File: src/rtl/uart_tx_ctrl_pkg.sv
// uart_pkg: shared definitions for the UART transmit controller.
//   - tx_state_t : FSM state encoding (3 bits)
//   - DEF_CLKS_PER_BIT / DEF_DATA_BITS : default build constants
//   - frame_cycles() : total frame length in clk cycles
package uart_pkg;

  localparam int unsigned DEF_CLKS_PER_BIT = 10;
  localparam int unsigned DEF_DATA_BITS    = 8;

  typedef enum logic [2:0] {
    IDLE   = 3'd0,
    START  = 3'd1,
    DATA   = 3'd2,
    PARITY = 3'd3,
    STOP   = 3'd4
  } tx_state_t;

  // Start + data + optional parity + stop, each lasting clks cycles.
  function automatic int unsigned frame_cycles(input int unsigned clks,
                                               input int unsigned dbits,
                                               input bit          parity);
    return (dbits + 2 + (parity ? 1 : 0)) * clks;
  endfunction

endpackage

File: src/rtl/uart_tx_ctrl_baud_tick_gen.sv
// baud_tick_gen: bit-period timer for the UART transmitter.
// Ports:
//   clk    in   system clock
//   rst    in   asynchronous active-high reset
//   enable in   count while high; counter cleared while low
//   tick   out  high on the last cycle of each bit period (combinational)
module baud_tick_gen #(
  parameter int unsigned CLKS_PER_BIT = uart_pkg::DEF_CLKS_PER_BIT
) (
  input  logic clk,
  input  logic rst,
  input  logic enable,
  output logic tick
);

  localparam int unsigned CNT_W = (CLKS_PER_BIT > 1) ? $clog2(CLKS_PER_BIT) : 1;
  localparam logic [CNT_W-1:0] LAST = CNT_W'(CLKS_PER_BIT - 1);

  logic [CNT_W-1:0] count;

  assign tick = enable && (count == LAST);

  // Counter runs 0..CLKS_PER_BIT-1 and wraps on tick.
  always_ff @(posedge clk or posedge rst) begin
    if (rst) begin
      count <= '0;
    end else if (!enable) begin
      count <= '0;
    end else if (tick) begin
      count <= '0;
    end else begin
      count <= count + CNT_W'(1);
    end
  end

endmodule

File: src/rtl/uart_tx_ctrl.sv
// uart_tx_ctrl: UART transmit controller. Accepts a word on tx_start while
// idle and sends start bit, LSB-first data, optional even parity, stop bit.
// Optional feature: define UART_TX_PARITY_EN to insert an even parity bit.
// Ports:
//   clk       in   system clock
//   rst       in   asynchronous active-high reset
//   tx_start  in   send request, sampled only in IDLE
//   tx_data   in   word to send, captured when tx_start is accepted
//   tx_serial out  serial line, idle high (registered)
//   tx_busy   out  frame in progress (registered)
//   tx_done   out  one-cycle pulse at frame end (registered)
module uart_tx_ctrl
  import uart_pkg::*;
#(
  parameter int unsigned CLKS_PER_BIT = DEF_CLKS_PER_BIT,
  parameter int unsigned DATA_BITS    = DEF_DATA_BITS
) (
  input  logic                 clk,
  input  logic                 rst,
  input  logic                 tx_start,
  input  logic [DATA_BITS-1:0] tx_data,
  output logic                 tx_serial,
  output logic                 tx_busy,
  output logic                 tx_done
);

  localparam int unsigned IDX_W = $clog2(DATA_BITS);
  localparam logic [IDX_W-1:0] LAST_IDX = IDX_W'(DATA_BITS - 1);

  tx_state_t            state;
  logic [DATA_BITS-1:0] shift_reg;
  logic [IDX_W-1:0]     bit_idx;
  logic                 baud_tick;
`ifdef UART_TX_PARITY_EN
  logic                 parity_bit;
`endif

  // Bit timer only runs while a frame is on the line.
  baud_tick_gen #(
    .CLKS_PER_BIT(CLKS_PER_BIT)
  ) u_baud (
    .clk    (clk),
    .rst    (rst),
    .enable (state != IDLE),
    .tick   (baud_tick)
  );

  // Frame sequencer; tx_serial is loaded with the level of the state being entered.
  always_ff @(posedge clk or posedge rst) begin
    if (rst) begin
      state     <= IDLE;
      shift_reg <= '0;
      bit_idx   <= '0;
      tx_serial <= 1'b1;
      tx_busy   <= 1'b0;
      tx_done   <= 1'b0;
`ifdef UART_TX_PARITY_EN
      parity_bit <= 1'b0;
`endif
    end else begin
      tx_done <= 1'b0;
      case (state)
        IDLE: begin
          tx_serial <= 1'b1;
          tx_busy   <= 1'b0;
          if (tx_start) begin
            shift_reg <= tx_data;
            bit_idx   <= '0;
            state     <= START;
            tx_serial <= 1'b0;
            tx_busy   <= 1'b1;
`ifdef UART_TX_PARITY_EN
            // Captured here because the shift register is consumed during DATA.
            parity_bit <= ^tx_data;
`endif
          end
        end
        START: begin
          if (baud_tick) begin
            state     <= DATA;
            tx_serial <= shift_reg[0];
          end
        end
        DATA: begin
          if (baud_tick) begin
            shift_reg <= shift_reg >> 1;
            bit_idx   <= bit_idx + IDX_W'(1);
            if (bit_idx == LAST_IDX) begin
`ifdef UART_TX_PARITY_EN
              state     <= PARITY;
              tx_serial <= parity_bit;
`else
              state     <= STOP;
              tx_serial <= 1'b1;
`endif
            end else begin
              // Next bit sits at [1] until the shift lands this edge.
              tx_serial <= shift_reg[1];
            end
          end
        end
`ifdef UART_TX_PARITY_EN
        PARITY: begin
          if (baud_tick) begin
            state     <= STOP;
            tx_serial <= 1'b1;
          end
        end
`endif
        STOP: begin
          if (baud_tick) begin
            state     <= IDLE;
            tx_serial <= 1'b1;
            tx_busy   <= 1'b0;
            tx_done   <= 1'b1;
          end
        end
        default: begin
          state     <= IDLE;
          tx_serial <= 1'b1;
          tx_busy   <= 1'b0;
        end
      endcase
    end
  end

endmodule

File: config.mk
export PLATFORM = ihp-sg13g2
export DESIGN_NAME = uart_tx_ctrl
export DESIGN_NICKNAME = d
export VERILOG_FILES = /design/src/rtl/uart_tx_ctrl_pkg.sv /design/src/rtl/uart_tx_ctrl_baud_tick_gen.sv /design/src/rtl/uart_tx_ctrl.sv
export SDC_FILE = /design/constraint.sdc
export NUM_CORES = 1
export LEC_CHECK = 0
export BUFFER_PORTS_ARGS = -buffer_cell sg13g2_buf_2
export CAP_MARGIN = 20
export CORE_AREA = 17 17 80 83
export DETAILED_ROUTE_END_ITERATION = 8
export DIE_AREA = 0 0 97 100
export GPL_ROUTABILITY_DRIVEN = 1
export MAX_ROUTING_LAYER = Metal4
export PLACE_DENSITY = 0.77
export REMOVE_ABC_BUFFERS = 1
export SLEW_MARGIN = 10
export SYNTH_ARGS = -nofsm -noshare
export SYNTH_HDL_FRONTEND = slang
export SYNTH_HIERARCHICAL = 1
export SYNTH_SLANG_ARGS = --single-unit
export TNS_END_PERCENT = 100
File: constraint.sdc
create_clock -name clk -period 1.9 [get_ports clk]
set_input_delay 0.19 -clock clk [delete_from_list [all_inputs] [get_ports clk]]
set_output_delay 0.19 -clock clk [all_outputs]
set_load 0.1 [all_outputs]
Word-level counts from Yosys, hierarchy flattened. Cells that the tools add are included.

Muxes and demuxes: 25. Equal/unequal tests: 10. Magnitude comparators: 0. Add/sub/neg operators: 2. Div/mod/pow operators: 0. $mul: 0. Shifts and indexed selects: 0. Bitwise operators: 1. Reduce and logical (&&, ||, !) cells: 9.

Operator list (count): $mux W3 (7); $mux W8 (2); $pmux W8 S2 (1); $pmux W3 S4 (1); $ne A2 B2 Y1 const B (5); $mux W1 (9); $mux W4 (2); $eq A3 B3 Y1 const B (2); $pmux W3 S2 (1); $reduce_and A3 Y1 (2); $reduce_and A5 Y1 (1); $add A4 B1 Y4 const B (1); $eq A4 B4 Y1 const B (1); $pmux W1 S4 (1); $add A3 B1 Y3 const B (1); $eq A3 B1 Y1 const B (1); $eq A3 B2 Y1 const B (1); $logic_not A3 Y1 (1); $pmux W1 S3 (1); $reduce_bool A3 Y1 (1); $reduce_and A2 Y1 (1); $reduce_bool A2 Y1 (1); $reduce_or A2 Y1 (1); $logic_and A1 B1 Y1 (1); $not A1 Y1 (1).

Bits in registers: 21. Memories: 0. RAM bits: 0. Logic and storage cells: 54. Output and inout bits: 3. Bits in read-only memories: 0. Input bits: 11. Latch bits: 0.

Logic depth before layout (Yosys ltp).
Depth in word-level cells: 4. Depth in mapped cells: 11. Mapped depth without buffers: 8.

Hierarchy. Netlist, hierarchy kept.

By module, submodules not included: uart_tx_ctrl (times used 1, sequential area each 832.8 µm², cells each 93, area each 1700.1 µm²); baud_tick_gen (times used 1, sequential area each 196.0 µm², cells each 23, area each 370.1 µm²).

Worst setup path after synthesis. OpenSTA, ideal clock, no wires.

Kind: register to register. From: register state[1]. To: register bit_idx[1]. Data arrival time: 1127 ps. Path buffers: 3. Required time: 1781 ps. Library setup time: 119 ps. Path slack: 654 ps. Stages on the path, launching flop included: 12. Clock period less this slack: 1246 ps. Cell sequence: dfrbpq_1 > buf_8 > inv_1 > nand2_1 > nand2_1 > nor4_1 > buf_2 > mux2_1 > and2_1 > buf_8 > o21ai_1 > a21o_1.

Word-level cells in the longest chain between the ends: 4. Elaborated cells between the ends (all ways): 9. Classes of those cells: eq/ne: 3; mux: 1; reduce/logical: 5.

Ends and longest elaborated chain: start: declaration (line uart_tx_ctrl.sv:30) `tx_state_t state;`; start signal: assignment (line uart_tx_ctrl.sv:51) `state <= IDLE;`; start signal: assignment (line uart_tx_ctrl.sv:69) `state <= START;`; start signal: assignment (line uart_tx_ctrl.sv:80) `state <= DATA;`; $reduce_bool A3 Y1 (line uart_tx_ctrl.sv:44) `.enable (state != IDLE),`; $logic_and A1 B1 Y1 (line uart_tx_ctrl_baud_tick_gen.sv:21) `assign tick = enable && (count == LAST);`; via baud_tick (line uart_tx_ctrl.sv:33) `logic baud_tick;`; $ne A2 B2 Y1 (no line); $reduce_and A3 Y1 (no line); end signal: assignment (line uart_tx_ctrl.sv:87) `bit_idx <= bit_idx + IDX_W'(1);`; end: declaration (line uart_tx_ctrl.sv:32) `logic [IDX_W-1:0] bit_idx;`.

The timed path passes the listed nets, and every way through them passes these cells. A chain may end at the register's enable or synchronous reset.

Final worst setup path.
From: register state[2]. To: register bit_idx[1].

The elaborated chain is that of the path after synthesis.

==> results.ini <==
[cells_and_area]
area_growth_pct = 6.92
drive_above_1_share_pct = 15.1
layout.nets = 149
n_antenna_cell = 0
largest_reg_flops = 8
fill_cells = 198
fin_area_mm2 = 0.00221

[logic_synthesis]
synthFlopType = dfrbpq_1
syn_area_mm2 = 0.00207
ys_ff_latch = 21
yosysSeqAreaShare_pct = 49.7
yosysMostFrequentCell = dfrbpq_1
yosys-top-cells-area = dfrbpq_1 50%, mux2_1 13%, nand2_1 3.9%, buf_8 3.4%, a21o_1 3.1%
ys_warn_count = 4
synth_top_area_share_pct = 49.7
yosysTopAreaCell = dfrbpq_1
synth_commonest_cells = 21 x dfrbpq_1, 15 x mux2_1, 11 x nand2_1
syn_avg_cell_area_um2 = 17.8
syn_inst = 116
synthDistinctLibCells = 28

[drt]
wire_per_inst_um = 22.3
via_count = 836
initialDrtViolationCount = 111
routed_wl_um = 3100
vias_per_cell = 6.01
drc_errors = 0
firstDrtPassIters = 4
ant_nets = 0

[setup_path]
critical_path_peak_fanout = 8
crit_chain = nor2_2 -> nand2_1 -> nand2_1 -> nor4_1 -> mux2_1 -> and2_1 -> buf_1 -> o21ai_1 -> a21o_1
r2r_end = bit_idx[1]
r2r_start = state[2]
slowest_delay_ns = 0.27
path_class = reg -> reg
path_delay_family = simple AND/OR/NAND/NOR gates
cp_common_cell = nand2_1
arrival_ns = 1.63
slowest_stage = dfrbpq_1
crit_required_ns = 2.00
critPathBufInv = 1
regToRegSetupSlack_ns = 0.36
end_kind = flop
ff2ff_path_depth = 9
startpoint_type = flop

[sta]
drv_slew = 0
setup_viol = 0
setup_tns_ns = 0
clock-skew-final_ns = 0.00299
finalCriticalPeriod_ns = 1.54
drv_fanout = 0
finalHoldViolations = 0
relSlewSlack_pct = 91.1
whs_ns = 0.237
post-route-period-util_pct = 80.8
rsz0062_at_grt = no
worstMarginPinSlew_ns = 0.223
clock.fmax_mhz = 651

[pwr]
power_frac_seq_pct = 77.4
p_per_area_mw_per_mm2 = 338
combPwrFrac_pct = 2.2
p_sw_w = 0.000105
leakagePower_nw = 109
vdd_drop_max_uv = 1700
internal_power_w = 0.000644
power_frac_clock_pct = 20.4
p_sw_share_pct = 14.0

[floorplanning]
die_w_um = 97
start_util_pct = 54.9
fp.coreArea_mm2 = 0.00377
ios = 14
dieArea_mm2 = 0.00970
n_tap_cell = 0
rows = 16
dieHeight_um = 100

[place]
port_buffers = 13
placed_area_mm2 = 0.00215
hpwl_um = 2370
gp_congestion = 0.580

[global_route]
antenna_found_initial = 0
gr-usage-all-layers_pct = 7.17
grt_first_pass_wirelength_um = 5080
grt_pass1_vias = 845
grt_max_degree = 9
overflow = 0

[clock_tree]
cts_max_path_buffers = 2
cts_root_buf = buf_2
htree_levels = 2
cts_buffers = 5
insertion_delay_ns = 0.20
clk_pin_slew_ns = 0.06
cts_tree = built
cts_setup_buffers = 0
clock_sinks = 21
cts_resized = 0
cts_hold_buffers = 0

[hold_path]
hold_class = in -> reg
min_to = state[0]
hold_path_depth = 3
hp-start = tx_start

[run_status]
status = finished, final reports clean

[run]
maxCapViolCount = 0

[per-layer routing]
metal	vias up	track usage (%)	wire [µm]	share of wire, %
Metal5	-	-	0	0
Metal4	0	0.0533	66	2.1
Metal3	19	7.63	1350	43
Metal2	361	13.6	1690	54
Metal1	456	-	-	-
[power groups by stage]
stage | clock network [W] | logic, W | registers (W)
final | 0.000153 | 0.0000161 | 0.000580
after global placement | 0 | 0.0000157 | 0.000590
after global routing | 0.000180 | 0.0000181 | 0.000577
after CTS | 0.000159 | 0.0000163 | 0.000579
after floorplan | 0 | 0.00000617 | 0.000590
after detailed placement | 0 | 0.0000162 | 0.000590
[kinds of logic after synthesis]
family / share of synthesized area [%]
AND/OR/NAND/NOR: 19.8
flip-flops: 49.7
AO/OA/AOI/OAI: 9.11
multiplexers: 13.1
buffers and inverters: 6.84
XOR/XNOR: 1.40
[worst min-delay path: cells and delay by family]
family | cells | cell delay, ns
buf+inv | 1 | 0.08
simple gates | 1 | 0.07
compound gates | 1 | 0.07
[cells in the final DEF, fill, tap and decap left out, types with 2 or more instances in the layout]
cell / n
nand2_1: 11
a21oi_1: 7
dfrbpq_1: 21
nor4_1: 5
nand3_1: 4
a21o_1: 5
nor2_1: 4
mux2_1: 15
o21ai_1: 4
inv_1: 13
nand3b_1: 2
nor2b_1: 3
buf_1: 7
buf_2: 18
nand2b_1: 4
and2_1: 2
nor3_1: 4
[stage by stage]
stage                     total power [W]  setup slack (ns)  util, %  std cells
after floorplan                  0.000596             0.290        -        111
after global placement           0.000605             0.535     57.0        131
after detailed placement         0.000606             0.388     57.0        131
after CTS                        0.000754             0.370     58.7        139
after global routing             0.000776             0.219     58.7        139
final                            0.000749             0.364     58.7        139
[layout make-up]
class	count	area [µm²]	area share (%)
clock buffers	5	45.4	2.05
clock inverters	3	16.3	0.738
flip-flops and latches	21	1030	46.5
repair buffers	20	169	7.62
inverters	10	54.4	2.46
multi-input cells	80	900	40.7
[worst max path at each step]
stage / from / endpoint / cells after the start
2_1_floorplan: state[0] / shift_reg[0] / 7
3_3_place_gp: state[2] / shift_reg[0] / 8
3_5_place_dp: state[2] / bit_idx[1] / 9
4_1_cts: state[2] / bit_idx[1] / 9
5_1_grt: state[2] / bit_idx[1] / 9
6_report: state[2] / bit_idx[1] / 9
Note: power is estimated with default switching activity, not from simulation.
